<file path="src/rtl/auv_irq_pkg.sv">
// Shared definitions for the IRQ input conditioner: CSR register indices
// and the per-line presentation mode encoding.
package auv_irq_pkg;

    localparam logic [1:0] IRQC_MODE = 2'd0;
    localparam logic [1:0] IRQC_POL  = 2'd1;
    localparam logic [1:0] IRQC_PEND = 2'd2;
    localparam logic [1:0] IRQC_RAW  = 2'd3;

    typedef enum logic {
        IRQ_LEVEL = 1'b0,
        IRQ_EDGE  = 1'b1
    } irq_mode_e;

endpackage

</file>
<file path="src/rtl/auv_irq_sync.sv">
// Single-bit multi-flop synchroniser for an IRQ line asynchronous to clk.
module auv_irq_sync #(
    parameter int STAGES = 2
) (
    input  logic clk,
    input  logic rst_n,
    input  logic i_d,
    output logic o_q
);

    logic [STAGES-1:0] r_chain;

    // Shift the raw line through the flop chain; the last flop is the output.
    always_ff @(posedge clk or negedge rst_n) begin
        if (!rst_n) r_chain <= '0;
        else        r_chain <= {r_chain[STAGES-2:0], i_d};
    end

    assign o_q = r_chain[STAGES-1];

endmodule

</file>
<file path="src/rtl/auv_irq_cond.sv">
// Per-line IRQ conditioner: synchronise, optional glitch filter, polarity,
// then present each line as a level or as an edge-latched pending bit.
// Optional glitch filter enabled by defining AUV_IRQC_FILTER_EN.
module auv_irq_cond
    import auv_irq_pkg::*;
#(
    parameter int INT_COUNT     = 16,
    parameter int SYNC_STAGES   = 2,
    parameter int FILTER_CYCLES = 4
) (
    input  logic                 clk,
    input  logic                 rst_n,
    input  logic [INT_COUNT-1:0] irq_pin,
    output logic [INT_COUNT-1:0] irq_out,
    input  logic                 cbus_sel,
    input  logic [1:0]           cbus_adr,
    input  logic [31:0]          cbus_dat_wr,
    output logic [31:0]          cbus_dat_rd,
    input  logic                 cbus_rd,
    input  logic                 cbus_wr,
    output logic                 cbus_ack
);

    if (INT_COUNT < 1 || INT_COUNT > 32 || SYNC_STAGES < 2 || FILTER_CYCLES < 1) begin : g_bad_param
        $error("auv_irq_cond: parameter out of range");
    end

    logic [INT_COUNT-1:0] w_sync, w_filt, w_cond, w_rise, w_w1c, w_mode_nxt, w_wdat;
    logic [INT_COUNT-1:0] r_mode, r_pol, r_prev, r_level, r_pend;
    logic                 w_rd, w_wr, w_valid;
    logic [31:0]          w_rdata;
    logic                 r_ack;
    logic [31:0]          r_dat_rd;
    logic                 w_unused_wr;

    for (genvar gi = 0; gi < INT_COUNT; gi++) begin : g_line
        auv_irq_sync #(.STAGES(SYNC_STAGES)) u_sync (
            .clk   (clk),
            .rst_n (rst_n),
            .i_d   (irq_pin[gi]),
            .o_q   (w_sync[gi])
        );
        assign irq_out[gi] = (irq_mode_e'(r_mode[gi]) == IRQ_EDGE) ? r_pend[gi] : r_level[gi];
    end

`ifdef AUV_IRQC_FILTER_EN
    localparam int CW = $clog2(FILTER_CYCLES + 1);
    logic [INT_COUNT-1:0][CW-1:0] r_fcnt;
    logic [INT_COUNT-1:0]         r_filt;

    // Accept a new sync value only after it has differed from filt for
    // FILTER_CYCLES consecutive cycles; the update happens on the cycle
    // the count would reach FILTER_CYCLES, so shorter pulses never land.
    always_ff @(posedge clk or negedge rst_n) begin
        if (!rst_n) begin
            r_fcnt <= '0;
            r_filt <= '0;
        end else begin
            for (int i = 0; i < INT_COUNT; i++) begin
                if (w_sync[i] == r_filt[i]) begin
                    r_fcnt[i] <= '0;
                end else if (r_fcnt[i] == CW'(FILTER_CYCLES - 1)) begin
                    r_filt[i] <= w_sync[i];
                    r_fcnt[i] <= '0;
                end else begin
                    r_fcnt[i] <= r_fcnt[i] + CW'(1);
                end
            end
        end
    end

    assign w_filt = r_filt;
`else
    assign w_filt = w_sync;
`endif

    assign w_cond = w_filt ^ r_pol;
    assign w_rise = w_cond & ~r_prev;

    // Bus decode: a read wins over a simultaneous write; RAW is read-only
    // so a write there is neither acknowledged nor acted on.
    assign w_rd        = cbus_sel & cbus_rd;
    assign w_wr        = cbus_sel & cbus_wr & ~cbus_rd;
    assign w_valid     = w_rd | (w_wr & (cbus_adr != IRQC_RAW));
    assign w_wdat      = cbus_dat_wr[INT_COUNT-1:0];
    assign w_mode_nxt  = (w_wr && cbus_adr == IRQC_MODE) ? w_wdat : r_mode;
    assign w_w1c       = (w_wr && cbus_adr == IRQC_PEND) ? w_wdat : '0;
    assign w_unused_wr = ^cbus_dat_wr;

    // Read-data mux, unused upper bits zero.
    always_comb begin
        w_rdata = '0;
        case (cbus_adr)
            IRQC_MODE: w_rdata[INT_COUNT-1:0] = r_mode;
            IRQC_POL:  w_rdata[INT_COUNT-1:0] = r_pol;
            IRQC_PEND: w_rdata[INT_COUNT-1:0] = irq_out;
            default:   w_rdata[INT_COUNT-1:0] = w_sync;
        endcase
    end

    // Configuration registers.
    always_ff @(posedge clk or negedge rst_n) begin
        if (!rst_n) begin
            r_mode <= '0;
            r_pol  <= '0;
        end else begin
            r_mode <= w_mode_nxt;
            if (w_wr && cbus_adr == IRQC_POL) r_pol <= w_wdat;
        end
    end

    // Line state: level/prev track cond every cycle; pending is gated by the
    // next mode so leaving edge mode clears it on the same edge, and a rise
    // beats a coincident W1C.
    always_ff @(posedge clk or negedge rst_n) begin
        if (!rst_n) begin
            r_level <= '0;
            r_prev  <= '0;
            r_pend  <= '0;
        end else begin
            r_level <= w_cond;
            r_prev  <= w_cond;
            r_pend  <= w_mode_nxt & ((r_pend & ~w_w1c) | w_rise);
        end
    end

    // Bus response: one-cycle ack; read data held until the next read.
    always_ff @(posedge clk or negedge rst_n) begin
        if (!rst_n) begin
            r_ack    <= 1'b0;
            r_dat_rd <= '0;
        end else begin
            r_ack <= w_valid;
            if (w_rd) r_dat_rd <= w_rdata;
        end
    end

    assign cbus_ack    = r_ack;
    assign cbus_dat_rd = r_dat_rd;

endmodule

</file>
<file path="config.mk">
export PLATFORM = ihp-sg13g2
export DESIGN_NAME = auv_irq_cond
export DESIGN_NICKNAME = d
export VERILOG_FILES = /design/src/rtl/auv_irq_pkg.sv /design/src/rtl/auv_irq_sync.sv /design/src/rtl/auv_irq_cond.sv
export SDC_FILE = /design/constraint.sdc
export NUM_CORES = 1
export LEC_CHECK = 0
export BUFFER_PORTS_ARGS = -buffer_cell sg13g2_buf_2
export CORE_MARGIN = 20
export CORE_UTILIZATION = 40
export DETAILED_ROUTE_END_ITERATION = 7
export HOLD_SLACK_MARGIN = 0.15
export SLEW_MARGIN = 20
export SYNTH_ARGS = -nofsm -noshare
export SYNTH_HDL_FRONTEND = slang
export SYNTH_HIERARCHICAL = 1
export SYNTH_SLANG_ARGS = --single-unit
</file>
<file path="constraint.sdc">
create_clock -name clk -period 1.2 [get_ports clk]
set_input_delay 0.06 -clock clk [delete_from_list [all_inputs] [get_ports clk]]
set_output_delay 0.06 -clock clk [all_outputs]
set_load 0.05 [all_outputs]
</file>
==> results.yml, run 1 <==
setup_path:
  rr_startpoint: "r_mode[3]"
  slowest_stage: "dlygate4sd3_1"
  reg2reg_slack_ps: 510
  worst-setup-path-type: "input pin to flip-flop"
  cp-start-kind: "input pin"
  rr_endpoint: "cbus_dat_rd[3]"
  crit_family: "buffers and inverters"
  reg2regPathDepth: 3
  worst_setup_path_end_kind: "flip-flop"
  crit_buf_inv: 5
  path_cells: "dlygate4sd3_1 -> buf_2 -> nand3b_1 -> buf_4 -> buf_1 -> buf_1 -> or3_1 -> a22oi_1"
  cp_max_fo: 8
  arrival_ps: 1330
  cpPeakStageDelay_ps: 360
  required_ps: 1430
  cpMostUsedCell: "buf_1"
global_routing:
  grt_pass1_wl_mm: 27.49
  antenna_found_initial: 0
  overflow: 0
  grt_max_degree: 17
  grt_pass1_vias: 4127
  grt_use_total_pct: 6.717
synthesis:
  yosys_warnings: 19
  synth_compound_area_share_pct: 10.89
  synth_comb_area_leader: "compound AO/OA/AOI/OAI gates"
  synthTopCellsByCount: "113 x dfrbpq_1, 48 x a22oi_1, 48 x mux2_1"
  synth_mux_area_share_pct: 9.824
  syn_inst: 420
  synth.area.top_cells: "dfrbpq_1 62%, mux2_1 9.8%, a22oi_1 5.9%, o21ai_1 3.3%, xor2_1 2.6%"
  yosysUniqueCellTypes: 20
  netlist_area_um2: 8867
  yosysMostFrequentCell: "dfrbpq_1"
  synthXorXnorAreaFrac_pct: 2.620
  yosys_most_used_dff: "dfrbpq_1"
  yosys.area_share.simple_pct: 8.412
  yosysSeqAreaShare_pct: 62.44
  yosysTopAreaCellShare_pct: 62.44
  syn_avg_cell_area_um2: 21.11
  synth_seq_cells: 113
  synth_largest_area_cell: "dfrbpq_1"
route:
  drc: 0
  drtIter0Drc: 148
  wl_metal4_um: 375
  wl_metal3_mm: 7.586
  drtAntennaViolNets: 0
  routed_wl_mm: 17.60
  wl_per_cell_um: 27.24
  post_drt_via_cell_ratio: 5.817
  vias: 3758
  wirelength_metal2_mm: 9.635
  drt_first_pass_iters: 4
clock_network:
  root_buffer: "buf_8"
  post_cts_resize_count: 0
  clk-insertion-delay-late_ps: 360
  tritoncts: "done"
  cts.sinks: 113
  cts_setup_buffers: 0
  htree_levels: 5
  cts_made_buffers: 49
  clk_path_buf_depth: 3
  cts_hold_buffers: 47
  cts.reportedPaths.clkPinSlew_ps: 20
die:
  die_w_um: 188.9
  io_pins: 104
  nWellTaps: 0
  start_util_pct: 41.62
  floorplan.rows: 38
  dieArea_um2: 35680
  core_area_um2: 21300
  fp.dieH_um: 188.9
place:
  hpwl_mm: 12.43
  place_inst: 530
  numPortBuffers: 71
  gp_congestion: 0.5091
cells_and_area:
  area_growth_pct: 37.96
  instances_no_fill: 646
  final_util_pct: 57.42
  drive_above_1_share_pct: 20.59
  n_antenna_cell: 0
  final_nets: 688
worst_hold_path:
  hold_path_end: "cbus_dat_rd[15]"
  min_path_type: "input pin to flip-flop"
  min_path_cells: 5
  worstHoldStart: "cbus_adr[0]"
sta:
  setup_violations: 0
  finClkSkew_ps: 5.800
  period_minus_slack_ps: 1101
  fmax_mhz: 908.2
  max_slew.worst_pin.slew_ps: 275.8
  drv_slew: 0
  tns_ps: 0
  drv_fanout: 1
  fin_crit_sh_pct: 91.75
  fin_hold_ws_ps: 169.4
  hold_viol: 0
  rsz0062_at_grt: "no"
  max_slew_margin_pct: 89.00
job:
  maxCapViolCount: 0
power_and_ir_drop:
  p_per_area_nw_per_um2: 1089
  power.leakage_nw: 676.4
  pwr-share-seq_pct: 45.4
  clock_power_share_pct: 41.4
  p_int_mw: 10.52
  comb_power_share_pct: 13.1
  p_sw_share_pct: 21.01
  p_switching_mw: 2.798
  peakVddDrop_mv: 12.17
outcome:
  violations: "fanout limit"
  outcome: "finished with violations"
## cells in the final DEF, fill, tap and decap left out
cell           instances
nand2_1               18
buf_1                 52
a21oi_1               17
nand2b_1              16
or2_1                  1
buf_8                 34
xor2_1                16
dfrbpq_1             113
inv_1                 48
o21ai_1               32
mux2_1                48
buf_2                 81
buf_16                16
dlygate4sd3_1         52
a22oi_1               48
tielo                 16
or3_1                 16
buf_4                  1
nor3_2                 1
nand3b_1              17
nor2_1                 1
nor2b_1                2
## routing by layer
layer / up-vias / GRT usage (%) / share of wire (%)
Metal4: 0 / 0 / 2.1
Metal3: 70 / 10.71 / 43
Metal1: 1971 / - / -
Metal2: 1717 / 16.84 / 55
Metal5: - / 0 / 0
## power groups by stage
stage | Combinational, mW | Sequential [mW] | Clock, mW
global route | 1.88 | 6.10 | 5.77
global placement | 1.62 | 6.06 | 0
finish | 1.75 | 6.05 | 5.52
CTS | 1.75 | 6.05 | 5.56
floorplan | 1.04 | 6.16 | 0
detailed placement | 1.64 | 6.08 | 0
## cells by family after synthesis
kind of cell | count (synthesis)
other cells | 1
buf+inv | 73
compound gates | 97
simple gates | 72
xor+xnor | 16
flops | 113
mux | 48
## worst max-delay path by stage
stage / start / end / slack (ps) / cells past startpoint
floorplan: cbus_rd / r_pol[10] / 310 / 5
global placement: cbus_rd / r_pend[7] / 220 / 6
detailed placement: cbus_rd / r_pend[8] / 130 / 7
CTS: cbus_rd / r_pend[8] / 130 / 8
global route: cbus_rd / r_pend[8] / 20 / 9
finish: cbus_rd / r_pend[8] / 100 / 8
## final cells by class
type	count	area, um^2
clock inverters	15	81.65
clock buffers	49	1504
fillers	1090	9072
tie cells	16	116.1
inverters	33	179.6
flip-flops and latches	113	5536
repair buffers	187	1999
multi-input cells	233	2816
## flip-flops by register name, indices dropped and copies added, names as in the netlist
register               cells
r_pol                     16
r_pend                    16
cbus_dat_rd               16
cbus_ack                   1
r_prev                    16
g_line.u_sync/r_chain     32
r_mode                    16
## through the flow
step	setup slack (ps)	instance area, um^2	power [mW]
after floorplan	308.5	8976	7.192
after global placement	216.6	9791	7.682
after detailed placement	128.5	9798	7.726
after CTS	126.8	12150	13.36
after global routing	24.31	12230	13.75
final	98.95	12230	13.32
## worst min-delay path: stages
cell	delay (ps)
buf_2	90
nor2_1	60
buf_1	110
a22oi_1	100
a22oi_1	60
Power figures use the tool's default switching activity.
==> inputs of run 2 (changes only) <==
- CELL_PAD_IN_SITES_DETAIL_PLACEMENT: unset -> 1
- CELL_PAD_IN_SITES_GLOBAL_PLACEMENT: unset -> 1
- CTS_CLUSTER_SIZE: unset -> 7
- PLACE_DENSITY_LB_ADDON: unset -> 0.1
==> results.yml, run 2 (same netlist as run 1, synthesis figures left out) <==
power_and_ir_drop:
  p_per_area_nw_per_um2: 1084
  total_power_mw: 13.33
  peakVddDrop_mv: 9.845
  power.leakage_nw: 616.9
place:
  dpl-instance-area_um2: 9836
  place_inst: 529
  numPortBuffers: 71
  pre_cts_ws_ps: 78.27
  hpwl_mm: 13.15
  gp_congestion: 0.5110
die:
  start_util_pct: 41.62
  core_area_um2: 21300
  floorplan.rows: 38
  fp.dieH_um: 188.9
  dieArea_um2: 35680
  io_pins: 104
  nWellTaps: 0
  die_w_um: 188.9
global_routing:
  grt_pass1_wl_mm: 29.07
  grt_pass1_vias: 4215
  antenna_found_initial: 0
  grt_use_total_pct: 7.172
  overflow: 0
  grt_max_degree: 17
sta:
  drv_fanout: 1
  hold_viol: 0
  setup_violations: 0
  fmax_mhz: 914.2
  fin_hold_ws_ps: 169.1
  finClkSkew_ps: 2.542
  period_minus_slack_ps: 1094
  max_slew_margin_pct: 90.73
  drv_slew: 0
  tns_ps: 0
  fin_crit_sh_pct: 91.16
  worst_slack_ps: 106.1
  rsz0062_at_grt: "no"
  max_slew.worst_pin.slew_ps: 232.3
setup_path:
  reg2reg_slack_ps: 480
  reg2regPathDepth: 3
  cp-start-kind: "input pin"
  worst-setup-path-type: "input pin to flip-flop"
  worst_setup_path_end_kind: "flip-flop"
  required_ps: 1450
  cp_max_fo: 8
  arrival_ps: 1340
clock_network:
  cts.reportedPaths.clkPinSlew_ps: 20
  tritoncts: "done"
  root_buffer: "buf_8"
  htree_levels: 5
  clk-insertion-delay-late_ps: 370
  clk_path_buf_depth: 3
  cts_made_buffers: 49
  cts.sinks: 113
route:
  wl_per_cell_um: 28.85
  drt_first_pass_iters: 4
  post_drt_via_cell_ratio: 5.798
  drtIter0Drc: 154
  drc: 0
  routed_wl_mm: 18.67
  vias: 3751
  drtAntennaViolNets: 0
outcome:
  outcome: "finished with violations"
  violations: "fanout limit"
cells_and_area:
  instances_no_fill: 647
  area_growth_pct: 38.65
  layout_commonest_cell: "dfrbpq_1"
  final_nets: 689
  final_util_pct: 57.71
  n_antenna_cell: 0
  largest_reg_flops: 32
  drive_above_1_share_pct: 20.87
  most-common-layout-cells: "113 x dfrbpq_1, 77 x buf_2, 52 x dlygate4sd3_1"
  fin_area_um2: 12290
  regMostFlops: "g_line.u_sync/r_chain"
worst_hold_path:
  min_path_cells: 2
  min_path_type: "input pin to flip-flop"
job:
  maxCapViolCount: 0
run 2: cell types whose count changed in the layout (fill, tap and decap cells not counted):
cell and delta:
buf_2 -4, buf_4 +4, buf_8 +2, buf_1 -1
run 2: final cells by class:
cell class              count  area, um^2
flip-flops and latches    113        5536
repair buffers            188        2061
clock inverters            15       81.65
clock buffers              49        1504
tie cells                  16       116.1
fillers                  1270        9010
multi-input cells         233        2816
inverters                  33       179.6
run 2: path summary, 6_finish.rpt:
kind | start | end
setup / recovery | cbus_adr[1] | cbus_ack
hold / removal | irq_pin[14] | g_line[14].u_sync/r_chain[0]
setup reg to reg | r_mode[4] | cbus_dat_rd[4]
hold reg to reg | g_line[9].u_sync/r_chain[0] | g_line[9].u_sync/r_chain[1]
max in group asynchronous | rst_n | g_line[15].u_sync/r_chain[1]
min in group asynchronous | rst_n | r_pol[11]
run 2: report_power, final:
| part | switching (mW) | internal (mW) |
|---|---|---|
| Sequential | 0.242 | 5.81 |
| Clock | 1.53 | 3.98 |
| Combinational | 1.03 | 0.738 |
| Total | 2.81 | 10.5 |
run 2: repair_timing:
action,in CTS,in global routing
hold buffers,52,0
setup buffers,0,2
gates resized for setup,0,1
endpoints found under the setup margin,0,2
endpoints found under the hold margin,79,0
run 2: layer usage:
layer | routed length [um] | vias to the layer above | share of wire [%] | track usage, %
Metal1 | - | 1984 | - | -
Metal2 | 10260 | 1739 | 55 | 17.90
Metal3 | 8314 | 28 | 45 | 11.50
Metal4 | 93 | 0 | 0.50 | 0
Metal5 | 0 | - | 0 | 0
run 2: worst max-delay path, stage by stage:
cell and delay (ps):
dlygate4sd3_1 350, buf_2 140, buf_2 180, nand2_1 90
a21oi_1 100, nor2b_1 50, dlygate4sd3_1 380
